--- config.mk ---
export PLATFORM = asap7
export DESIGN_NAME = seg_scan4
export DESIGN_NICKNAME = d
export VERILOG_FILES = /design/src/rtl/seg_scan4.sv
export SDC_FILE = /design/constraint.sdc
export NUM_CORES = 1
export LEC_CHECK = 0
export ABC_AREA = 1
export BUFFER_PORTS_ARGS = -buffer_cell BUFx2_ASAP7_75t_R
export CORE_MARGIN = 2.5
export CORE_UTILIZATION = 45
export CORNER = BC
export CTS_CLUSTER_DIAMETER = 5
export DETAILED_ROUTE_END_ITERATION = 16
export PLACE_DENSITY_LB_ADDON = 0.2
export REMOVE_ABC_BUFFERS = 1
export SKIP_CTS_REPAIR_TIMING = 1
export SLEW_MARGIN = 15
export SYNTH_ARGS = -nofsm -noshare
export SYNTH_HDL_FRONTEND = slang
export SYNTH_SLANG_ARGS = --single-unit
--- constraint.sdc ---
# times in ps, capacitances in fF
create_clock -name clk -period 210 [get_ports clk]
set_clock_uncertainty 20 [all_clocks]
set_input_delay 31.5 -clock clk [delete_from_list [all_inputs] [get_ports clk]]
set_output_delay 31.5 -clock clk [all_outputs]
set_load 10 [all_outputs]
--- src/rtl/seg_scan4.sv ---
// -----------------------------------------------------------------------------
// seg_scan4 -- four-digit multiplexed seven-segment scanner (MM:SS display)
//
// Purpose:
//    Time-multiplexes four packed BCD digits onto one shared, active-low
//    segment bus. The BCD input is copied into a shadow register once per
//    frame (on the digit-3 -> digit-0 wrap), so a counter rollover part way
//    through a frame can never produce a torn display.
//
// Parameters:
//    DIV     clock cycles per digit slot (>= 2)
//
// Ports:
//    clk     in   system clock, rising edge
//    rst     in   asynchronous reset, active low
//    en      in   scan enable; low blanks the display and freezes the scan
//    bcd     in   [15:0] {min_tens, min_ones, sec_tens, sec_ones}
//    colon   in   lights the decimal point of digit 2 (minute-ones)
//    an      out  [3:0] digit anodes, active low, bit 0 = rightmost digit
//    seg     out  [6:0] segments {g,f,e,d,c,b,a}, active low
//    dp      out  decimal point, active low
//    frame   out  one-cycle pulse marking a new snapshot
//
// Build option:
//    SEG_SCAN_LZB_EN  when defined, the digit-3 slot is blanked whenever the
//                     minute-tens digit of the snapshot is zero (leading-zero
//                     blanking). Slot timing and frame are unaffected.
// -----------------------------------------------------------------------------
module seg_scan4 #(
   parameter int DIV = 50000
) (
   input  logic        clk,
   input  logic        rst,
   input  logic        en,
   input  logic [15:0] bcd,
   input  logic        colon,
   output logic [3:0]  an,
   output logic [6:0]  seg,
   output logic        dp,
   output logic        frame
);

   localparam int            DW       = $clog2(DIV);
   localparam logic [DW-1:0] DIV_LAST = DW'(DIV - 1);

   // Scan state
   logic [DW-1:0] div_q,    div_d;
   logic [1:0]    idx_q,    idx_d;
   logic [15:0]   shadow_q, shadow_d;
   logic          shcol_q,  shcol_d;

   // Output registers
   logic [3:0]    an_q,     an_d;
   logic [6:0]    seg_q,    seg_d;
   logic          dp_q,     dp_d;
   logic          frame_q,  frame_d;

   logic          tick;
   logic          wrap;
   logic          blank3;
   logic [3:0]    cur_digit;

   // BCD to active-low {g..a}; non-decimal codes show a dash.
   function automatic logic [6:0] decode(input logic [3:0] d);
      logic [6:0] s;
      case (d)
         4'd0:    s = 7'b1000000;
         4'd1:    s = 7'b1111001;
         4'd2:    s = 7'b0100100;
         4'd3:    s = 7'b0110000;
         4'd4:    s = 7'b0011001;
         4'd5:    s = 7'b0010010;
         4'd6:    s = 7'b0000010;
         4'd7:    s = 7'b1111000;
         4'd8:    s = 7'b0000000;
         4'd9:    s = 7'b0010000;
         default: s = 7'b0111111;
      endcase
      return s;
   endfunction

   always_comb begin
      tick      = en && (div_q == DIV_LAST);
      wrap      = tick && (idx_q == 2'd3);
      cur_digit = shadow_q[{idx_q, 2'b00} +: 4];

`ifdef SEG_SCAN_LZB_EN
      blank3    = (idx_q == 2'd3) && (shadow_q[15:12] == 4'd0);
`else
      blank3    = 1'b0;
`endif

      // Slot counter and digit index only advance while enabled.
      div_d    = div_q;
      idx_d    = idx_q;
      shadow_d = shadow_q;
      shcol_d  = shcol_q;
      if (en) begin
         div_d = tick ? '0 : div_q + 1'b1;
      end
      if (tick) begin
         idx_d = idx_q + 2'd1;
      end
      // Snapshot on the 3 -> 0 wrap so the whole next frame is consistent.
      if (wrap) begin
         shadow_d = bcd;
         shcol_d  = colon;
      end

      // Outputs are driven from the pre-edge index, so they lag idx by one
      // cycle; an and seg change together, so no inter-slot ghosting.
      if (en && !blank3) begin
         an_d  = ~(4'b0001 << idx_q);
         seg_d = decode(cur_digit);
      end else begin
         an_d  = 4'b1111;
         seg_d = 7'b1111111;
      end
      dp_d    = ~(en && shcol_q && (idx_q == 2'd2));
      frame_d = wrap;
   end

   always_ff @(posedge clk or negedge rst) begin
      if (!rst) begin
         div_q    <= '0;
         idx_q    <= 2'd0;
         shadow_q <= 16'h0000;
         shcol_q  <= 1'b0;
         an_q     <= 4'b1111;
         seg_q    <= 7'b1111111;
         dp_q     <= 1'b1;
         frame_q  <= 1'b0;
      end else begin
         div_q    <= div_d;
         idx_q    <= idx_d;
         shadow_q <= shadow_d;
         shcol_q  <= shcol_d;
         an_q     <= an_d;
         seg_q    <= seg_d;
         dp_q     <= dp_d;
         frame_q  <= frame_d;
      end
   end

   assign an    = an_q;
   assign seg   = seg_q;
   assign dp    = dp_q;
   assign frame = frame_q;

endmodule

=== Word level (Yosys, flattened, before mapping) ===
Memory sizes are Yosys's and may differ from the RTL's.
Cells that the tools add are included.

* Reduce and logical (&&, ||, !) cells: 4
* Muxes and demuxes: 3
* Shift operators: 2
* Bitwise gates (word level): 2
* Add/subtract/negate cells: 2
* Eq/ne operators: 3

{| class="wikitable"
|+ Operators by type and width
! kind !! count
|-
| 16-bit by 1-bit adder with 16-bit output (second input constant) || 1
|-
| 16-bit == test (second input constant) || 1
|-
| 16-bit 2-to-1 mux || 1
|-
| 16-bit by 5-bit variable part select with 4-bit output || 1
|-
| 7-bit 2-to-1 mux || 1
|-
| 2-bit == test (second input constant) || 2
|-
| 1-bit logical AND || 4
|-
| 4-bit 2-to-1 mux || 1
|-
| 4-bit NOT || 1
|-
| 1-bit by 2-bit << shifter with 4-bit output (first input constant) || 1
|-
| 2-bit by 1-bit adder with 2-bit output (second input constant) || 1
|-
| 1-bit NOT || 1
|}

* Input bits: 20
* Output and inout bits: 13
* Memories kept: 1
* Bits in read-only memories: 112
* Bits in registers: 48
* Logic and storage cells: 25

{| class="wikitable"
|+ Memory list
! memory !! depth !! bits a word !! read ports !! clocked after Yosys merged registers in !! wr ports !! line !! RTL
|-
| (name not given) || 16 || 7 || 1 || 0 || 0 || 66 || <nowiki>case (d)</nowiki>
|}

=== Logic depth before layout (Yosys ltp) ===
Gate-level depths: netlist of the first run.

* Depth in word-level cells: 3
* Gate-level depth with buffers: 9
* Mapped depth without buffers: 9

=== Worst setup path after synthesis of the first run ===
No wires, ideal clock.

* Path kind: reg-to-reg
* Start point: reg div_q[1]
* End point: reg idx_q[0]
* Buffers on the path: 1
* Cell stages (with the launch flop): 7
* Arrival time: 167.5 ps
* Required time: 175.3 ps
* Library setup time: 14.7 ps
* Path slack: 7.8 ps
* Path through: DFFASRHQNx1 NOR2x2 NAND2x2 NOR2x1 NAND3x1 BUFx3 XOR2x2

* Longest elaborated chain between the ends: 2

{| class="wikitable"
|+ RTL lines
! item !! line !! RTL
|-
| start, declared || 47 || <nowiki>logic [DW-1:0] div_q, div_d;</nowiki>
|-
| start signal, assigned || 134 || <nowiki>div_q <= div_d;</nowiki>
|-
| 16-bit == test || 83 || <nowiki>tick = en && (div_q == DIV_LAST);</nowiki>
|-
| 1-bit logical AND || 83 ||
|-
| end signal, assigned || 135 || <nowiki>idx_q <= idx_d;</nowiki>
|-
| end, declared || 48 || <nowiki>logic [1:0] idx_q, idx_d;</nowiki>
|}

No other way between the ends.
A chain may end at the register's enable or synchronous reset.

=== Final worst setup path of the first run ===
* Start point: reg idx_q[0]
* End point: reg seg_q[4], in the netlist seg[4]

* Longest elaborated chain between the ends: 3

{| class="wikitable"
|+ RTL lines
! item !! line !! RTL
|-
| 16-bit by 5-bit variable part select with 4-bit output || 85 || <nowiki>cur_digit = shadow_q[{idx_q, 2'b00} +: 4];</nowiki>
|-
| memory 16 x 7 bit || n/a ||
|-
| 7-bit 2-to-1 mux || 112 || <nowiki>if (en && !blank3) begin</nowiki>
|-
| named net seg_d[4] || 54 || <nowiki>logic [6:0] seg_q, seg_d;</nowiki>
|-
| end signal, assigned || 139 || <nowiki>seg_q <= seg_d;</nowiki>
|-
| end, declared || 54 ||
|}

The timed path passes the listed nets, and every way through them passes these cells.

==> results of run 1 <==
power breakdown:
group	total, mW	leakage [nW]	switching (mW)	internal [mW]
Clock	0.169	0.429	0.124	0.0448
Combinational	0.316	26.5	0.171	0.145
Sequential	0.326	5.34	0.0336	0.292
worst reg2reg max path: cells and delay by family (launching register included):
kind / cells / stage delay (ps)
AND/OR/NAND/NOR: 3 / 37
flip-flops: 1 / 56
buffers and inverters: 2 / 35
AO/OA/AOI/OAI: 3 / 48
final cells by class:
| cell class | count | area, um^2 |
|---|---|---|
| fillers | 519 | 34.4 |
| inverters | 74 | 3.44 |
| tie cells | 48 | 2.10 |
| multi-input cells | 187 | 20.6 |
| clock inverters | 3 | 0.277 |
| well taps | 70 | 2.04 |
| flip-flops and latches | 48 | 18.2 |
| repair buffers | 127 | 10.4 |
| clock buffers | 5 | 0.365 |
flip-flops by register name (all words and copies together) (netlist names):
name	count
an	4
shcol_q	1
seg	7
idx_q	2
dp	1
frame	1
shadow_q	16
div_q	16
per-stage QoR:
stage	TNS (ps)	cell area [um^2]	worst slack, ps
after floorplan	-589	44.1	-36.4
after global placement	0	51.0	7.35
after detailed placement	0	51.0	5.54
after CTS	-6.06	51.7	-2.68
after global routing	-9.35	57.5	-5.48
final	0	57.5	0.267
routing by layer:
metal,vias up,track usage (%)
M7,-,0
M3,115,8.25
M1,1259,-
M6,0,0
M5,0,1.14
M4,16,2.07
M2,1602,10.1
final timing paths:
check	endpoint	start
max in group asynchronous	div_q[5]	rst
worst min-delay path	div_q[0]	en
worst max-delay path	seg[4]	idx_q[0]
min in group asynchronous	seg[3]	rst
worst max register to register	seg[4]	idx_q[0]
worst min register to register	shadow_q[0]	shadow_q[0]
cells in the mapped netlist, types with 3 or more instances:
library cell  instances  share of area [%]
AND4x1                3               0.71
OAI21x1              47                 13
INVx2                 4               0.54
NOR2x1               36                7.3
DFFASRHQNx1          48                 42
XOR2x2                9                3.3
AOI21x1               7                1.9
NAND2x2               3                1.0
NAND2x1              38                7.7
AND3x1                7                1.4
NAND3x1               8                3.0
INVx1                67                6.8
BUFx3                 3               0.61
AND2x2                9                1.8
NOR3x1                5                1.9
NOR2x2                3                1.0
logic make-up (layout without fill, tap and decap cells):
kind of cell	Yosys count	in the layout
DFF	48	48
buffers and inverters	83	209
other	1	48
xor gates and xnor gates	11	11
AOI/OAI and AO/OA	59	59
and+or+nand+nor	117	117
==> results_dict.tcl, run 1 <==
set metrics [dict create \
    max-cap-violations 0 \
    layoutNonFillerInstCount 562 \
    cp-end-kind "flip-flop" \
    cts.sinks 48 \
    path_depth 8 \
    cts_inserted_buffers 5 \
    grt_pass1_wl_um 1240 \
    ant_nets 0 \
    drc 0 \
    path_buf_inv 2 \
    tritoncts "done" \
    critPathArrivalTime_ps 218 \
    cp-start-kind "flip-flop" \
    reg2reg_slack_ps 0.3 \
    cp_cell_sequence "BUFx6f, BUFx12f, NAND2x2, AOI21x1, AOI21x1, NAND2x1, AOI21x1, NAND2x1" \
    grt_max_degree 24 \
    ys_warn_count 1 \
    core_um2 91.9 \
    synth-seq-cells 48 \
    htree_levels 2 \
    syn_area_um2 43.2 \
    rsz0062_at_grt "yes" \
    fmax_mhz 4770 \
    grt_usage_pct 4.41 \
    cpMostUsedCell "AOI21x1" \
    clockRootBuffer "BUFx2" \
    synth_cell_types 30 \
    clock_latency_ps 44 \
    synth-async-reset-ratio_pct 100 \
    initial_core_util_pct 47.0 \
    p_total_mw 0.811 \
    hpwl_um 628 \
    synthXorXnorAreaFrac_pct 4.09 \
    vias_per_cell 5.32 \
    critical_path_required_ps 218 \
    io_buffers 32 \
    synth_cells 319 \
    grt_overflow 0 \
    wl_per_cell_um 1.48 \
    ctsLongestPathBuffers 2 \
    hold_path_depth 3 \
    leakage_nw 32.3 \
    ir_worst_vdd_mv 5.75 \
    crit_fanout 6 \
    synth_comb_area_leader "simple AND/OR/NAND/NOR gates" \
    drive_above_1_share_pct 35.4 \
    cp_slowest_cell "DFFASRHQNx1" \
    dieArea_um2 219 \
    min_period_ps 210 \
    fin_hold_ws_ps 5.90 \
    wl_m3_um 400 \
    worstHoldPathType "in -> reg" \
    synth-compound-area-share_pct 15.9 \
    power.density_nw_per_um2 14100 \
    yosys_most_used_dff "DFFASRHQNx1" \
    synth_fa_ha_area_share_pct 0 \
    status "complete, no violations" \
    avgSynthCellArea_um2 0.135 \
    final_common_cell "BUFx2" \
    setup_viol 0 \
    die-width_um 14.8 \
    synthSimpleGateAreaFrac_pct 27.4 \
    path_clk_slew_ps 36 \
    via_count 2992 \
    drt-initial-drc-count 79 \
    period_share_pct 99.9 \
    wl_m2_um 325 \
    drt-total-wl_um 829 \
    crit_family "flip-flops" \
    final_core_util_pct 62.6 \
    gp_congestion 0.572 \
    hold_viol 0 \
    slew_headroom_pct 80.1 \
    dr.pass1.iters 4 \
    max_stage_delay_ps 56 \
    tightest_slew_ps 63.5 \
    ioPinCount 33 \
    placedCellCount 486 \
    path_class "reg -> reg" \
    wl_m4_um 80 \
    reg2regPathDepth 8 \
    nNetsFinal 511 \
    antenna_cells 0 \
    fp.dieH_um 14.8 \
    highest-signal-layer "M5" \
    most-common-layout-cells "BUFx2, INVx1, DFFASRHQNx1, TIEHIx1, OAI21x1" \
    syn_to_final_growth_pct 33.2 \
    first_global_vias 2574 \
    slew_violations 0 \
    synth_seq_area_share_pct 42.2 \
    row_count 35 \
]
Note: power is estimated with default switching activity, not from simulation.
==> run 2, diff against run 1 <==
--- a/config.mk
+++ b/config.mk
@@ -5,7 +5,6 @@
 export SDC_FILE = /design/constraint.sdc
 export NUM_CORES = 1
 export LEC_CHECK = 0
-export ABC_AREA = 1
 export BUFFER_PORTS_ARGS = -buffer_cell BUFx2_ASAP7_75t_R
 export CORE_MARGIN = 2.5
 export CORE_UTILIZATION = 45
@@ -13,7 +12,6 @@
 export CTS_CLUSTER_DIAMETER = 5
 export DETAILED_ROUTE_END_ITERATION = 16
 export PLACE_DENSITY_LB_ADDON = 0.2
-export REMOVE_ABC_BUFFERS = 1
 export SKIP_CTS_REPAIR_TIMING = 1
 export SLEW_MARGIN = 15
 export SYNTH_ARGS = -nofsm -noshare
==> run 2 against run 1 <==
Net effect: the flow now finishes with violations (negative setup slack); largest cell class is now registers; critical endpoint is now shadow_q[10]; hold slack worse by 0.42 ps; synthesized cell count is 26% lower; synthesized area is 19% lower; cell count is 17% lower; setup slack worse by 6.7 ps; non-clock buffer count is 3 lower; sequential power is 17% higher.
==> results_dict.tcl, run 2 <==
set metrics [dict create \
    status "finished, violations left" \
    violations "negative setup slack" \
    grt_usage_pct 4.11 \
    hold_viol 0 \
    pwr-share-clk_pct 19.5 \
    synth-seq-cells 48 \
    slew_violations 0 \
    nNetsFinal 421 \
    cp-start-kind "flip-flop" \
    drive_above_1_share_pct 46.4 \
    min_period_ps 216 \
    max_stage_delay_ps 48 \
    antenna_cells 0 \
    multi_input_area_um2 14.6 \
    die-width_um 13.8 \
    syn_area_um2 35.2 \
    wl_per_cell_um 1.44 \
    cts.sinks 48 \
    grt_pass1_wl_um 1060 \
    first_global_vias 2259 \
    tritoncts "done" \
    leakage_nw 27.7 \
    layoutNonFillerInstCount 465 \
    slew_headroom_pct 77.0 \
    num-fill-cells 420 \
    synthXorXnorAreaFrac_pct 4.60 \
    dieArea_um2 192 \
    dr.pass1.iters 2 \
    synth_fa_ha_area_share_pct 0 \
    ioPinCount 33 \
    grt_overflow 0 \
    hpwl_um 496 \
    power.density_nw_per_um2 18200 \
    synth_cells 235 \
    placedCellCount 413 \
    cts_inserted_buffers 5 \
    cp-end-kind "flip-flop" \
    min-delay-start "bcd[13]" \
    wl_m4_um 58 \
    highest-signal-layer "M5" \
    fmax_mhz 4620 \
    yosys-top-cells-area "DFFASRHQNx1, NAND2x1, OA21x2" \
    via_count 2584 \
    ys_warn_count 1 \
    tightest_slew_ps 73.6 \
    drc 0 \
    period_share_pct 103 \
    yosys_most_used_dff "DFFASRHQNx1" \
    synth_common_cells "DFFASRHQNx1, INVx1, NAND2x1, OA21x2, OR4x1" \
    wl_m2_um 272 \
    r2r-start "div_q[13]" \
    synth_comb_area_leader "simple AND/OR/NAND/NOR gates" \
    ctsLongestPathBuffers 2 \
    clockRootBuffer "BUFx2" \
    worstHoldPathType "in -> reg" \
    cp_slowest_cell "DFFASRHQNx1" \
    synthMostInstantiatedCell "DFFASRHQNx1" \
    final_common_cell "BUFx2" \
    cp_cell_sequence "INVx1, OR4x1, OR5x1, BUFx6f, NAND2x1, OA21x2" \
    max-cap-violations 0 \
    path_clk_slew_ps 30 \
    crit_fanout 20 \
    ir_worst_vdd_mv 5.04 \
    core_um2 76.0 \
    critPathArrivalTime_ps 225 \
    synth_seq_area_share_pct 51.7 \
    wl_m3_um 315 \
    synth_top_area_share_pct 51.7 \
    grt_max_degree 31 \
    cp-startpoint "div_q[13]" \
    seqPwrFrac_pct 42.7 \
    vias_per_cell 5.56 \
    switching_share_pct 31.2 \
    drt-total-wl_um 671 \
    rsz0062_at_grt "yes" \
    yosys.area.top_type "DFFASRHQNx1" \
    fp.dieH_um 13.8 \
    setup_slack_ps -6.44 \
    critical_path_required_ps 218 \
    setup_viol 24 \
    synth-async-reset-ratio_pct 100 \
    p_total_mw 0.894 \
    switching_power_mw 0.279 \
    initial_core_util_pct 46.2 \
    comb_power_share_pct 37.8 \
    seqCellArea_um2 18.2 \
    row_count 32 \
    avgSynthCellArea_um2 0.150 \
    clock_latency_ps 41 \
    gp_congestion 0.543 \
    htree_levels 2 \
    synth_cell_types 24 \
    drt-initial-drc-count 58 \
    io_buffers 32 \
    path_class "reg -> reg" \
    synth-compound-area-share_pct 15.4 \
    synthSimpleGateAreaFrac_pct 20.5 \
    most-common-layout-cells "BUFx2, DFFASRHQNx1, TIEHIx1" \
    ant_nets 0 \
    syn_to_final_growth_pct 40.0 \
    internal_power_mw 0.615 \
]
run 2: changes by cell type in the layout (fill, tap and decap cells not counted), sizes merged, moves of 11 or more:
cell	previous run	this run
INV	77	35
OA21	1	18
NAND2	41	30
NOR2	39	4
OAI21	47	8
run 2: worst max-delay path, delay by kind of cell (launching register included):
| family | cells | cell delay (ps) |
|---|---|---|
| AND/OR/NAND/NOR | 3 | 82 |
| AO/OA/AOI/OAI | 1 | 17 |
| buffers and inverters | 2 | 33 |
| flip-flops | 1 | 48 |
run 2: power groups by stage:
stage          combinational (mW)  sequential (mW)  clock (mW)
3_5_place_dp                0.310            0.392           0
3_3_place_gp                0.308            0.391           0
5_1_grt                     0.353            0.386       0.185
4_1_cts                     0.311            0.383       0.177
6_report                    0.338            0.382       0.175
2_1_floorplan               0.190            0.401           0
run 2: through the flow:
stage	TNS, ps	worst slack [ps]	utilization [%]	instance area (um^2)	hold WS [ps]
finish	-116	-6.44	64.8	49.3	5.48
detailed placement	-17.0	-1.58	58.8	44.7	25.0
global placement	-5.29	-2.14	58.8	44.7	24.9
global route	-290	-14.7	64.8	49.3	3.61
CTS	-114	-6.73	59.7	45.4	-21.7
floorplan	-212	-13.2	-	37.6	-14.3
run 2: worst paths after layout:
kind,end,slack [ps],cells after the start
worst max-delay path,shadow_q[10],-6,6
worst min-delay path,shadow_q[13],5,4
worst max register to register,shadow_q[10],-6,6
worst min register to register,shadow_q[7],30,2
max in group asynchronous,seg[3],116,4
min in group asynchronous,div_q[0],10,4
run 2: layout make-up:
class	count	area share (%)
sequential	48	36.9
inverter	35	3.14
tap	64	3.79
timing repair buffer	124	20.9
tie	48	4.26
multi-input combinational	139	29.6
clock buffer	7	1.36
run 2: logic make-up (layout without fill, tap and decap cells):
family          after synthesis  after routing
simple gates                 79             79
compound gates               50             50
flops                        48             48
buf+inv                      47            166
xor+xnor                     10             10
other cells                   1             48
run 2: metal layers:
layer	track usage, %	vias to the layer above
M1	-	1053
M2	9.73	1405
M3	7.12	112
M4	1.84	14
M5	1.54	0
M6	0	0
M7	0	-
